--- config.mk ---
export PLATFORM = asap7
export DESIGN_NAME = rom_load_packer
export DESIGN_NICKNAME = d
export VERILOG_FILES = /design/src/rtl/rom_load_packer.sv
export SDC_FILE = /design/constraint.sdc
export NUM_CORES = 1
export LEC_CHECK = 0
export BUFFER_PORTS_ARGS = -buffer_cell BUFx2_ASAP7_75t_R
export CORE_MARGIN = 1
export CORE_UTILIZATION = 63
export CORNER = WC
export CTS_CLUSTER_SIZE = 16
export DETAILED_ROUTE_END_ITERATION = 8
export GPL_TIMING_DRIVEN = 1
export PLACE_DENSITY = 0.87
export SYNTH_ARGS = -nofsm -noshare
export SYNTH_HDL_FRONTEND = slang
export SYNTH_SLANG_ARGS = --single-unit
--- constraint.sdc ---
# times in ps, capacitances in fF
create_clock -name clk -period 1275 [get_ports clk]
set_clock_uncertainty 20 [all_clocks]
set_input_delay 255 -clock clk [delete_from_list [all_inputs] [get_ports clk]]
set_output_delay 255 -clock clk [all_outputs]
set_load 10 [all_outputs]
--- src/rtl/rom_load_packer.sv ---
// Packs a stream of flash bytes into little-endian 16-bit words and writes them
// to SDRAM through a small word FIFO, stepping the byte address by 2 per word.
module rom_load_packer #(
  parameter int FIFO_DEPTH = 4
) (
  input  logic        clk,
  input  logic        reset,
  input  logic        start,
  input  logic [24:0] base_addr,
  input  logic [23:0] byte_count,
  input  logic        byte_valid,
  input  logic [7:0]  byte_data,
  output logic        byte_ready,
  output logic        mem_wr,
  output logic [24:0] mem_addr,
  output logic [15:0] mem_data,
  input  logic        mem_busy,
  output logic        active,
  output logic        done
);

  localparam int PTR_W = $clog2(FIFO_DEPTH);

  typedef enum logic [1:0] {IDLE, PACK, FLUSH, DONE} state_t;

  state_t          state, next_state;
  logic [23:0]     remaining;
  logic            phase;
  logic [7:0]      low_byte;
  logic [15:0]     fifo_mem [FIFO_DEPTH];
  logic [PTR_W-1:0] wr_ptr, rd_ptr;
  logic [PTR_W:0]  fifo_count;
  logic            cooldown;

  logic            start_ok, fifo_full, fifo_empty;
  logic            xfer, pad_push, push, accept;
  logic [15:0]     push_word;

  assign start_ok   = start && (state == IDLE || state == DONE);
  assign fifo_full  = fifo_count == (PTR_W+1)'(FIFO_DEPTH);
  assign fifo_empty = fifo_count == '0;

  assign byte_ready = (state == PACK) && (remaining != '0) && !fifo_full;
  assign xfer       = byte_valid && byte_ready;
  // An odd-length job leaves a low byte waiting; it goes out padded with 8'hFF.
  assign pad_push   = (state == PACK) && (remaining == '0) && phase && !fifo_full;
  assign push       = (xfer && phase) || pad_push;
  assign push_word  = pad_push ? {8'hFF, low_byte} : {byte_data, low_byte};

  assign mem_wr   = !fifo_empty && !cooldown;
  assign accept   = mem_wr && !mem_busy;
  assign mem_data = mem_wr ? fifo_mem[rd_ptr] : '0;
  assign active   = (state == PACK) || (state == FLUSH);
  assign done     = (state == DONE);

  // NOTE: sequential state uses non-blocking assignments so every register
  // samples the pre-edge values regardless of block ordering.
  always_ff @(posedge clk or posedge reset) begin
    if (reset) state <= IDLE;
    else       state <= next_state;
  end

  // NOTE: next_state gets its default before the case so no latch is inferred.
  always_comb begin
    next_state = state;
    case (state)
      IDLE, DONE: if (start_ok) next_state = (byte_count == '0) ? DONE : PACK;
      PACK:       if (remaining == '0 && !phase) next_state = FLUSH;
      FLUSH:      if (fifo_empty || (fifo_count == (PTR_W+1)'(1) && accept))
                    next_state = DONE;
      default:    next_state = IDLE;
    endcase
  end

  always_ff @(posedge clk or posedge reset) begin
    if (reset) begin
      remaining  <= '0;
      phase      <= 1'b0;
      low_byte   <= '0;
      wr_ptr     <= '0;
      rd_ptr     <= '0;
      fifo_count <= '0;
      cooldown   <= 1'b0;
      mem_addr   <= '0;
    end else if (start_ok) begin
      remaining  <= byte_count;
      phase      <= 1'b0;
      wr_ptr     <= '0;
      rd_ptr     <= '0;
      fifo_count <= '0;
      cooldown   <= 1'b0;
      mem_addr   <= base_addr;
    end else begin
      if (xfer) begin
        remaining <= remaining - 24'd1;
        phase     <= !phase;
        if (!phase) low_byte <= byte_data;
      end
      if (pad_push) phase <= 1'b0;
      if (push) wr_ptr <= wr_ptr + 1'b1;
      if (accept) begin
        rd_ptr   <= rd_ptr + 1'b1;
        mem_addr <= mem_addr + 25'd2;
      end
      // Forces a one-cycle gap in mem_wr after every accepted write.
      cooldown <= accept;
      case ({push, accept})
        2'b10:   fifo_count <= fifo_count + 1'b1;
        2'b01:   fifo_count <= fifo_count - 1'b1;
        default: fifo_count <= fifo_count;
      endcase
    end
  end

  // NOTE: FIFO storage has no reset; the empty count gates every read of it.
  always_ff @(posedge clk) begin
    if (push) fifo_mem[wr_ptr] <= push_word;
  end

endmodule

[Word level (Yosys, flattened, before mapping)]
Memory sizes are Yosys's and may differ from the RTL's.
Index checks and enable logic that the tools add are counted.
Word-level totals
  flip-flop bits (word level): 68
  memory bits (writable): 64
  bits of input ports: 62
  output and inout bits: 45
  word-level logic and storage cells: 85
  memories: 1
Memory list
  fifo_mem: depth 4, bits a word 16, rd ports 1, clocked after memory_dff 0, write ports 1, line 30  | logic [15:0] fifo_mem [FIFO_DEPTH];
Operators by class
  add/subtract/negate cells: 6
  equality and inequality tests: 10
  muxes and demuxes: 23
  bitwise operators: 2
  reductions and logical operators: 34
Operator list (count)
  25-bit 2-to-1 mux: 2
  24-bit zero test: 2
  24-bit 2-to-1 mux: 2
  16-bit 2-to-1 mux: 2
  25-bit by 2-bit adder with 25-bit output, second input constant: 1
  24-bit nonzero test: 1
  24-bit by 1-bit subtractor with 24-bit output, second input constant: 1
  2-bit 2-to-1 mux: 8
  1-bit logical AND: 12
  2-bit equality test, second input constant: 3
  1-bit 2-to-1 mux: 6
  2-bit case mux with 3 select lines: 1
  3-bit case mux with 2 select lines: 1
  3-bit AND reduction: 2
  2-bit nonzero test: 3
  3-bit nonzero test: 2
  1-bit zero test: 5
  2-bit by 1-bit adder with 2-bit output, second input constant: 2
  2-bit by 1-bit equality test with 1-bit output, second input constant: 2
  1-bit logical OR: 4
  2-bit by 1-bit inequality test with 1-bit output, second input constant: 2
  3-bit by 1-bit adder with 3-bit output, second input constant: 1
  3-bit by 1-bit equality test with 1-bit output, second input constant: 1
  3-bit equality test, second input constant: 1
  other kinds (7): 8

[Depth between registers and ports, before layout]
Gate-level depths: netlist of run 1.
  depth in word-level cells: 9
  depth in mapped cells: 11
  mapped depth without buffers: 6

[Least setup slack after synthesis of run 1]
Ideal clock, no wire load.
  path type: register to output
  from: reg fifo_count[1]
  to: out mem_data[10]
  arrival: 361.6 ps
  slack: 638.4 ps
  cell stages (with the launch flop): 5
  path through: DFFASRHQNx1 -> AND3x1 -> NOR2x1 -> BUFx2 -> OA21x2
On the way
  longest elaborated chain between the ends: 4
Ends and longest elaborated chain
  start: declaration: line 32  | logic [PTR_W:0] fifo_count;
  start signal: assignment: line 108  | 2'b10: fifo_count <= fifo_count + 1'b1;
  start signal: assignment: line 109  | 2'b01: fifo_count <= fifo_count - 1'b1;
  start signal: assignment: line 110  | default: fifo_count <= fifo_count;
  3-bit zero test: line 41  | assign fifo_empty = fifo_count == '0;
  1-bit zero test: line 50  | assign mem_wr = !fifo_empty && !cooldown;
  1-bit logical AND: line 50
  net mem_wr: line 14  | output logic mem_wr,
  16-bit 2-to-1 mux: line 52  | assign mem_data = mem_wr ? fifo_mem[rd_ptr] : '0;
  end: declaration: line 16  | output logic [15:0] mem_data,
The timed path passes the listed nets, and every way through them passes these cells.

[Worst setup path after layout of run 1]
  from: reg rd_ptr[0]
  to: out mem_data[12]
On the way
  longest elaborated chain between the ends: 2
Ends and longest elaborated chain
  start: declaration: line 31  | logic [PTR_W-1:0] wr_ptr, rd_ptr;
  start signal: assignment: line 102  | rd_ptr <= rd_ptr + 1'b1;
  memory 4 x 16 bit
  16-bit 2-to-1 mux: line 52
Every way passes these cells.

==> results of run 1 <==
-- per-stage QoR --
step                instances   util  hold WS, ps  worst slack [ps]  area (um^2)
floorplan                 844      -         55.8               638          107
global placement         1004  0.704         57.6               524          114
detailed placement       1004  0.704         58.6               513          114
CTS                      1035  0.739         58.8               380          120
global route             1035  0.739         62.1               348          120
finish                   1035  0.739         58.2               375          120
-- synthesized netlist by cell type, types with 3 or more instances --
cell type / number
OA211x2: 34
AO222x2: 3
DFFHQNx1: 64
OA21x2: 46
OR4x1: 17
AOI211x1: 4
AOI22x1: 3
AOI21x1: 55
BUFx3: 6
BUFx6f: 3
NAND2x1: 72
AND4x1: 14
DFFASRHQNx1: 68
OR3x1: 19
AND3x1: 58
XNOR2x2: 23
OR5x1: 4
INVx1: 94
OAI21x1: 10
AO21x1: 45
OR2x2: 9
AO32x1: 8
AO221x1: 6
AND2x2: 48
BUFx2: 41
NOR2x1: 14
-- worst paths after layout --
check / slack (ps) / cells after the start / startpoint / to
setup reg to reg: 551 / 7 / remaining[13] / fifo_mem[1][8]
hold / removal: 58 / 1 / fifo_mem[1][4] / fifo_mem[1][4]
setup / recovery: 375 / 5 / rd_ptr[0] / mem_data[12]
min in group asynchronous: 150 / 2 / reset / mem_addr[23]
hold reg to reg: 58 / 1 / fifo_mem[1][4] / fifo_mem[1][4]
max in group asynchronous: 880 / 3 / reset / state[1]
-- cells by family after synthesis --
group | synth area share
xor gates and xnor gates | 0.0354
DFF | 0.427
other | 0.000420
buffers and inverters | 0.0774
and+or+nand+nor | 0.229
AOI/OAI and AO/OA | 0.231
-- sequential cells by signal (all words and copies together), names as in the netlist, 2 cells and up --
signal and cells:
fifo_mem 64, low_byte 8, wr_ptr 2, state 2, mem_addr 25, rd_ptr 2
fifo_count 3, remaining 24
-- worst max-delay path: stages (launching register included) --
cell and delay, ps:
DFFASRHQNx1 157, BUFx3 141, NAND2x1 26, OA211x2 62, OA21x2 40, BUFx2 55
-- metal layers --
metal	GRT usage	vias to the layer above	routed length, um
M1	-	2888	-
M2	0.255	4171	723
M3	0.229	484	1050
M4	0.0391	78	211
M5	0.0354	0	67
M6	0	0	0
M7	0	-	0
-- layout make-up --
| cell class | count | area (um^2) | area share |
|---|---|---|---|
| Clock buffer | 23 | 4.97 | 0.0414 |
| Clock inverter | 8 | 0.714 | 0.00595 |
| Inverter | 94 | 4.14 | 0.0345 |
| Multi-Input combinational cell | 500 | 51.6 | 0.430 |
| Sequential cell | 132 | 44.4 | 0.370 |
| Tap cell | 94 | 2.74 | 0.0228 |
| Tie cell | 68 | 2.97 | 0.0248 |
| Timing Repair Buffer | 116 | 8.47 | 0.0706 |
-- power by group --
| part | total [mW] | switching, mW | internal [mW] | leakage [nW] |
|---|---|---|---|---|
| registers | 0.190 | 0.0385 | 0.151 | 361 |
| clock network | 0.107 | 0.0403 | 0.0668 | 115 |
| logic | 0.294 | 0.176 | 0.117 | 805 |
| total | 0.591 | 0.255 | 0.334 | 1280 |
==> impl_metrics.csv, run 1 <==
group,metric,value,unit
outcome,outcome,"complete, no violations",
global_route,grt_usage,0.114,
detailed_routing,drtIter0Drc,152,
logic_synthesis,avgSynthCellArea,0.134,um^2
detailed_routing,vias_per_cell,7.36,
logic_synthesis,ys_seq_area_frac,0.427,
detailed_routing,wl_per_cell,1.98,um
logic_synthesis,synth_cell_types,35,
clock_network,cts_tree,"built",
clock_network,cts_root_buffer,"BUFx4",
clock_network,postCtsSetupBuffers,0,
clock_network,htreeDepth,4,
global_route,grt_pass1_vias,6922,
timing,max_freq,1.11,GHz
floorplan,die_area,221,um^2
clock_network,path_clk_slew,23,ps
logic_synthesis,synth_seq_cells,132,
timing,period_minus_slack,900,ps
clock_network,ctsHoldBuffers,0,
critical_path,end_kind,"output port",
flow_run,maxCapViolCount,0,
clock_network,cts_resized,0,
pwr,peakVddDrop,1.47,mV
floorplan,rows,47,
detailed_routing,finalWirelength,2050,um
final_layout,mostFrequentLayoutCells,"BUFx2, INVx1, NAND2x1",
logic_synthesis,netlist.area_leader.share,0.248,
global_route,grt_overflow_total,0,
global_route,grt_start_max_net_pins,54,
timing,finalHoldViolCount,0,
worst_hold_path,hold_class,"reg -> reg",
logic_synthesis,syn_inst,777,
global_route,grt_pass1_wl,3330,um
detailed_routing,drtPass1Iterations,3,
floorplan,initial_core_util,0.641,
floorplan,io_pins,107,
final_layout,final_nets,991,
final_layout,diodes,0,
detailed_routing,vias,7621,
placed_design,hpwl,1420,um
clock_network,clock_sinks,132,
placed_design,finalWeightedCongestion,0.563,
timing,maxSlewViolCount,0,
logic_synthesis,synth_top_cell_by_area,"DFFASRHQNx1",
logic_synthesis,synth_ff_type,"DFFASRHQNx1",
clock_network,insertion_delay,125,ps
final_layout,area_growth,15.3,%
critical_path,required,1000,ps
floorplan,die_h,14.9,um
timing,slew_headroom,0.277,
floorplan,die_w,14.9,um
timing,rsz0062_at_grt,"no",
detailed_routing,drc,0,
placed_design,io_buffers,106,
logic_synthesis,synth_area,104,um^2
floorplan,core-area,162,um^2
pwr,leakage,1280,nW
final_layout,fillers,808,
logic_synthesis,synthTopCellsByArea,"DFFASRHQNx1, DFFHQNx1, AOI21x1",
logic_synthesis,ys_warn_count,1,
timing,setup_viol,0,
timing,fin_setup_tns,0,ps
critical_path,critPathMaxFanout,53,
timing,worst_slew_pin_slew,231,ps
critical_path,worst_setup_path_start_kind,"flop",
final_layout,layout_commonest_cell,"BUFx2",
logic_synthesis,async_flop_share,0.515,
clock_network,cts_buffers,17,
detailed_routing,ant_nets,0,
pwr,power_density,4920,mW/mm^2
critical_path,criticalPathCategory,"reg -> out",
pwr,p_total,0.591,mW
critical_path,worstPathArrival,625,ps
timing,timing.final.crit_share,0.706,
final_layout,drive_gt1_frac,0.336,
clock_network,cts_buffer_depth,2,
No activity file was read; power rests on OpenSTA's default activity.
==> run 2: changes to the inputs <==
CORE_UTILIZATION = 59   (was 63)
PLACE_DENSITY = 0.83   (was 0.87)
clock period = 860 ps   (was 1275 ps; I/O delays follow)
==> impl_metrics.csv, run 2 (synthesis results as in run 1) <==
group,metric,value,unit
timing,slew_headroom,0.234,
timing,max_freq,1.39,GHz
placed_design,hpwl,1470,um
final_layout,largest_reg_flops,64,
timing,finalHoldViolCount,0,
clock_network,postCtsSetupBuffers,0,
global_route,grt_pass1_wl,3350,um
pwr,switching_share,0.424,
timing,fin_setup_tns,0,ps
final_layout,layout_commonest_cell,"BUFx2",
pwr,peakVddDrop,2.01,mV
pwr,p_clk_frac,0.197,
floorplan,core-area,171,um^2
pwr,switchingPower,0.379,mW
pwr,p_comb_frac,0.493,
timing,rsz0062_at_grt,"no",
timing,maxSlewViolCount,0,
pwr,power_density,7390,mW/mm^2
clock_network,cts_buffer_depth,2,
detailed_routing,ant_nets,0,
critical_path,worstPathArrival,528,ps
final_layout,utilization,0.706,
pwr,internal_power,0.514,mW
pwr,p_total,0.895,mW
final_layout,mostFrequentLayoutCells,"BUFx2, INVx1, NAND2x1",
final_layout,area_growth,16.2,%
timing,worst_slew_pin_slew,245,ps
placed_design,io_buffers,106,
clock_network,htreeDepth,4,
floorplan,io_pins,107,
final_layout,regArea,44.4,um^2
pwr,leakage,1300,nW
detailed_routing,drtIter0Drc,204,
detailed_routing,wl_per_cell,1.99,um
clock_network,path_clk_slew,22,ps
clock_network,cts_tree,"built",
global_route,grt_pass1_vias,7229,
placed_design,finalWeightedCongestion,0.580,
final_layout,fillers,860,
floorplan,die_w,15.3,um
clock_network,cts_root_buffer,"BUFx4",
final_layout,reg.largest.list,"fifo_mem x64, mem_addr x25, remaining x24",
global_route,grt_overflow_total,0,
critical_path,end_kind,"output port",
detailed_routing,finalWirelength,2070,um
critical_path,critPathMaxFanout,37,
clock_network,cts_resized,0,
worst_hold_path,hold_class,"in -> reg",
clock_network,insertion_delay,125,ps
timing,timing.final.crit_share,0.837,
detailed_routing,wl_m2,725,um
final_layout,largest-register,"fifo_mem",
global_route,grt_start_max_net_pins,43,
timing,setup_viol,0,
clock_network,cts_buffers,17,
clock_network,clock_sinks,132,
critical_path,criticalPathCategory,"reg -> out",
outcome,outcome,"complete, no violations",
detailed_routing,vias_per_cell,7.37,
placed_design,place_area,115,um^2
floorplan,rows,48,
flow_run,maxCapViolCount,0,
timing,period_minus_slack,720,ps
floorplan,initial_core_util,0.607,
floorplan,die_h,15.3,um
final_layout,diodes,0,
critical_path,required,668,ps
detailed_routing,wl_m3,1050,um
detailed_routing,drc,0,
global_route,grt_usage,0.112,
detailed_routing,vias,7667,
detailed_routing,wl_m4,224,um
detailed_routing,drtPass1Iterations,4,
final_layout,final_nets,994,
floorplan,die_area,234,um^2
critical_path,worst_setup_path_start_kind,"flop",
final_layout,drive_gt1_frac,0.338,
pwr,power_frac_seq,0.310,
final_layout,postLayoutCellArea,121,um^2
final_layout,multi_input_area,51.6,um^2
clock_network,ctsHoldBuffers,0,
==> run 2: cell types whose count changed in the layout (fill, tap and decap cells not counted), sizes merged <==
cell  previous run  this run
BUF            139       143
INV            102       101
==> run 2: final timing paths <==
path | start | slack [ps] | depth (start not counted) | end
setup / recovery | rd_ptr[0] | 140 | 5 | mem_data[6]
hold / removal | base_addr[10] | 57 | 2 | mem_addr[10]
setup reg to reg | remaining[13] | 207 | 7 | fifo_mem[0][6]
hold reg to reg | fifo_mem[1][2] | 58 | 1 | fifo_mem[1][2]
max in group asynchronous | reset | 544 | 3 | low_byte[3]
min in group asynchronous | reset | 78 | 2 | remaining[20]
==> run 2: area by class of cell <==
class | count | share of cell area
Tie cell | 68 | 0.0246
Clock buffer | 24 | 0.0482
Multi-Input combinational cell | 500 | 0.426
Sequential cell | 132 | 0.367
Clock inverter | 7 | 0.00470
Timing Repair Buffer | 119 | 0.0718
Inverter | 94 | 0.0342
Tap cell | 96 | 0.0231
==> run 2: per-layer routing <==
metal | GRT usage | vias to the layer above | share of wire
M2 | 0.243 | 4184 | 0.35
M1 | - | 2894 | -
M6 | 0 | 0 | 0
M4 | 0.0414 | 76 | 0.11
M7 | 0 | - | 0
M5 | 0.0332 | 0 | 0.033
M3 | 0.230 | 513 | 0.51
==> run 2: critical path, stage by stage (launching register included) <==
cell,delay (ps)
DFFASRHQNx1,85
BUFx2,122
NAND2x1,28
OA211x2,63
OA21x2,38
BUFx2,54
==> run 2: power groups by stage <==
stage / registers (mW) / clock network, mW / logic, mW
2_1_floorplan: 0.271 / 0 / 0.386
3_3_place_gp: 0.279 / 0 / 0.437
3_5_place_dp: 0.280 / 0 / 0.440
4_1_cts: 0.277 / 0.177 / 0.442
5_1_grt: 0.281 / 0.182 / 0.458
6_report: 0.277 / 0.176 / 0.441
==> run 2: per-stage QoR <==
step | instances | hold slack, ps | setup slack (ps)
4_1_cts | 1040 | 55.4 | 141
3_3_place_gp | 1009 | 58.0 | 223
5_1_grt | 1040 | 50.0 | 117
2_1_floorplan | 844 | 55.8 | 296
3_5_place_dp | 1009 | 58.6 | 215
6_report | 1040 | 56.7 | 140
==> run 3: changes to the inputs <==
CORE_UTILIZATION = 53   (was 59)
PLACE_DENSITY = 0.79   (was 0.83)
clock period = 600 ps   (was 860 ps; I/O delays follow)
==> impl_metrics.csv, run 3 (synthesis results as in run 1) <==
group,metric,value,unit
outcome,outcome,"complete, no violations",
critical_path,reg2reg_to,"low_byte[7]",
critical_path,critPathMaxFanout,15,
global_route,grt_start_max_net_pins,39,
critical_path,crit_buf_inv,3,
clock_network,path_clk_slew,22,ps
detailed_routing,drc,0,
final_layout,largest_reg_flops,64,
pwr,switching_share,0.433,
worst_hold_path,hold_depth,2,
detailed_routing,ant_nets,0,
floorplan,core-area,193,um^2
clock_network,cts_buffer_depth,2,
critical_path,cp_slowest_stage_delay,93,ps
flow_run,maxCapViolCount,0,
detailed_routing,vias_per_cell,7.19,
final_layout,drive_gt1_frac,0.368,
floorplan,die_h,16.0,um
final_layout,reg.largest.list,"fifo_mem x64, mem_addr x25, remaining x24",
critical_path,path_delay_family,"buffers and inverters",
pwr,power_frac_seq,0.303,
critical_path,reg2reg_depth,6,
floorplan,initial_core_util,0.541,
detailed_routing,finalWirelength,2200,um
timing,maxSlewViolCount,0,
global_route,grt_pass1_vias,7157,
pwr,power_density,10400,mW/mm^2
final_layout,layout_commonest_cell,"BUFx2",
placed_design,io_buffers,106,
critical_path,required,460,ps
pwr,switchingPower,0.558,mW
floorplan,die_w,16.0,um
clock_network,clock_sinks,132,
critical_path,r2r-start,"remaining[11]",
floorplan,rows,51,
floorplan,io_pins,107,
timing,finalHoldViolCount,0,
placed_design,hpwl,1480,um
critical_path,crit_chain,"BUFx6f, BUFx12, NAND2x1, OA211x2, OA21x2, BUFx6f",
timing,worst_slew_pin_slew,172,ps
floorplan,die_area,256,um^2
worst_hold_path,whs_endpoint,"mem_addr[16]",
pwr,p_clk_frac,0.159,
critical_path,r2r_slack,26,ps
detailed_routing,vias,7802,
critical_path,worst_setup_path_start_kind,"flop",
critical_path,criticalPathCategory,"reg -> out",
final_layout,largest-register,"fifo_mem",
worst_hold_path,min_from,"base_addr[16]",
detailed_routing,drtIter0Drc,175,
global_route,grt_overflow_total,0,
critical_path,worstPathArrival,448,ps
detailed_routing,drtPass1Iterations,4,
clock_network,cts_buffers,17,
critical_path,end_kind,"output port",
critical_path,slowest_stage,"DFFASRHQNx1",
pwr,leakage,1380,nW
final_layout,mostFrequentLayoutCells,"BUFx2, INVx1, NAND2x1",
pwr,peakVddDrop,3.64,mV
clock_network,cts_root_buffer,"BUFx4",
placed_design,dp_slack,20.4,ps
final_layout,area_growth,19.4,%
timing,post-route-worst-setup-slack,11.6,ps
final_layout,utilization,0.646,
clock_network,htreeDepth,4,
detailed_routing,wl_per_cell,2.02,um
clock_network,insertion_delay,124,ps
worst_hold_path,hold_class,"in -> reg",
placed_design,finalWeightedCongestion,0.545,
clock_network,cts_tree,"built",
timing,period_minus_slack,588,ps
timing,timing.final.crit_share,0.981,
global_route,grt_pass1_wl,3450,um
final_layout,diodes,0,
pwr,internal_power,0.729,mW
timing,rsz0062_at_grt,"yes",
timing,max_freq,1.70,GHz
critical_path,crit_top_cell,"BUFx6f",
pwr,p_comb_frac,0.538,
timing,slew_headroom,0.462,
pwr,p_total,1.29,mW
final_layout,final_nets,1032,
global_route,grt_usage,0.103,
timing,setup_viol,0,
run 3: cell types whose count changed in the layout (fill, tap and decap cells not counted), moves of 5 or more:
cell | previous run | this run
BUFx4f | 0 | 6
BUFx6f | 0 | 10
BUFx3 | 1 | 17
BUFx24 | 5 | 0
run 3: worst max path at each step:
stage                              from               to  slack, ps  cells past startpoint
after detailed placement  remaining[15]  fifo_mem[0][10]         20                      7
after CTS                     rd_ptr[0]      mem_data[8]        0.7                      6
after floorplan            remaining[9]      low_byte[0]         36                      7
after global routing          rd_ptr[0]      mem_data[7]         -5                      6
after global placement    remaining[11]    remaining[12]         27                      6
final                         rd_ptr[0]     mem_data[12]         12                      6
run 3: what timing repair did:
item	CTS	global route
setup buffers	5	9
hold buffers	0	3
endpoints found under the hold margin	0	3
setup endpoints to repair	18	25
cloned	2	0
pin swaps	0	2
gates resized for setup	23	27
run 3: layout make-up:
class                           instances  area (um^2)
Fill cell                             988         68.2
Clock buffer                           22         4.23
Clock inverter                         10        0.846
Tap cell                              102         2.97
Sequential cell                       132         44.4
Timing Repair Buffer                  157         13.0
Tie cell                               68         2.97
Multi-Input combinational cell        500         51.7
Inverter                               94         4.16
run 3: worst reg2reg max path: stages, from the launching register on:
cell and delay (ps):
DFFASRHQNx1 100, AND3x1 58, AND4x2 81, AOI211x1 93, BUFx2 67, NAND2x2 63
OA21x2 60
run 3: per-layer routing:
| layer | share of wire | wire (um) | up-vias | track usage |
|---|---|---|---|---|
| M1 | - | - | 2971 | - |
| M2 | 0.35 | 763 | 4189 | 0.229 |
| M3 | 0.50 | 1110 | 555 | 0.205 |
| M4 | 0.11 | 242 | 87 | 0.0324 |
| M5 | 0.037 | 82 | 0 | 0.0358 |
| M6 | 0 | 0 | 0 | 0 |
| M7 | 0 | 0 | - | 0 |
run 3: power by group through the flow:
stage / combinational, mW / clock, mW / sequential [mW]
floorplan: 0.553 / 0 / 0.388
global placement: 0.642 / 0 / 0.396
detailed placement: 0.647 / 0 / 0.397
CTS: 0.669 / 0.206 / 0.390
global route: 0.718 / 0.214 / 0.396
finish: 0.693 / 0.205 / 0.391
run 3: stage by stage:
stage | hold WS, ps | area [um^2] | instances | setup TNS [ps]
after global routing | 1.14 | 124 | 1085 | -43.3
after global placement | 57.8 | 117 | 1034 | 0
after floorplan | 55.8 | 107 | 844 | 0
final | 8.37 | 124 | 1085 | 0
after detailed placement | 58.5 | 117 | 1034 | 0
after CTS | 2.39 | 123 | 1073 | 0
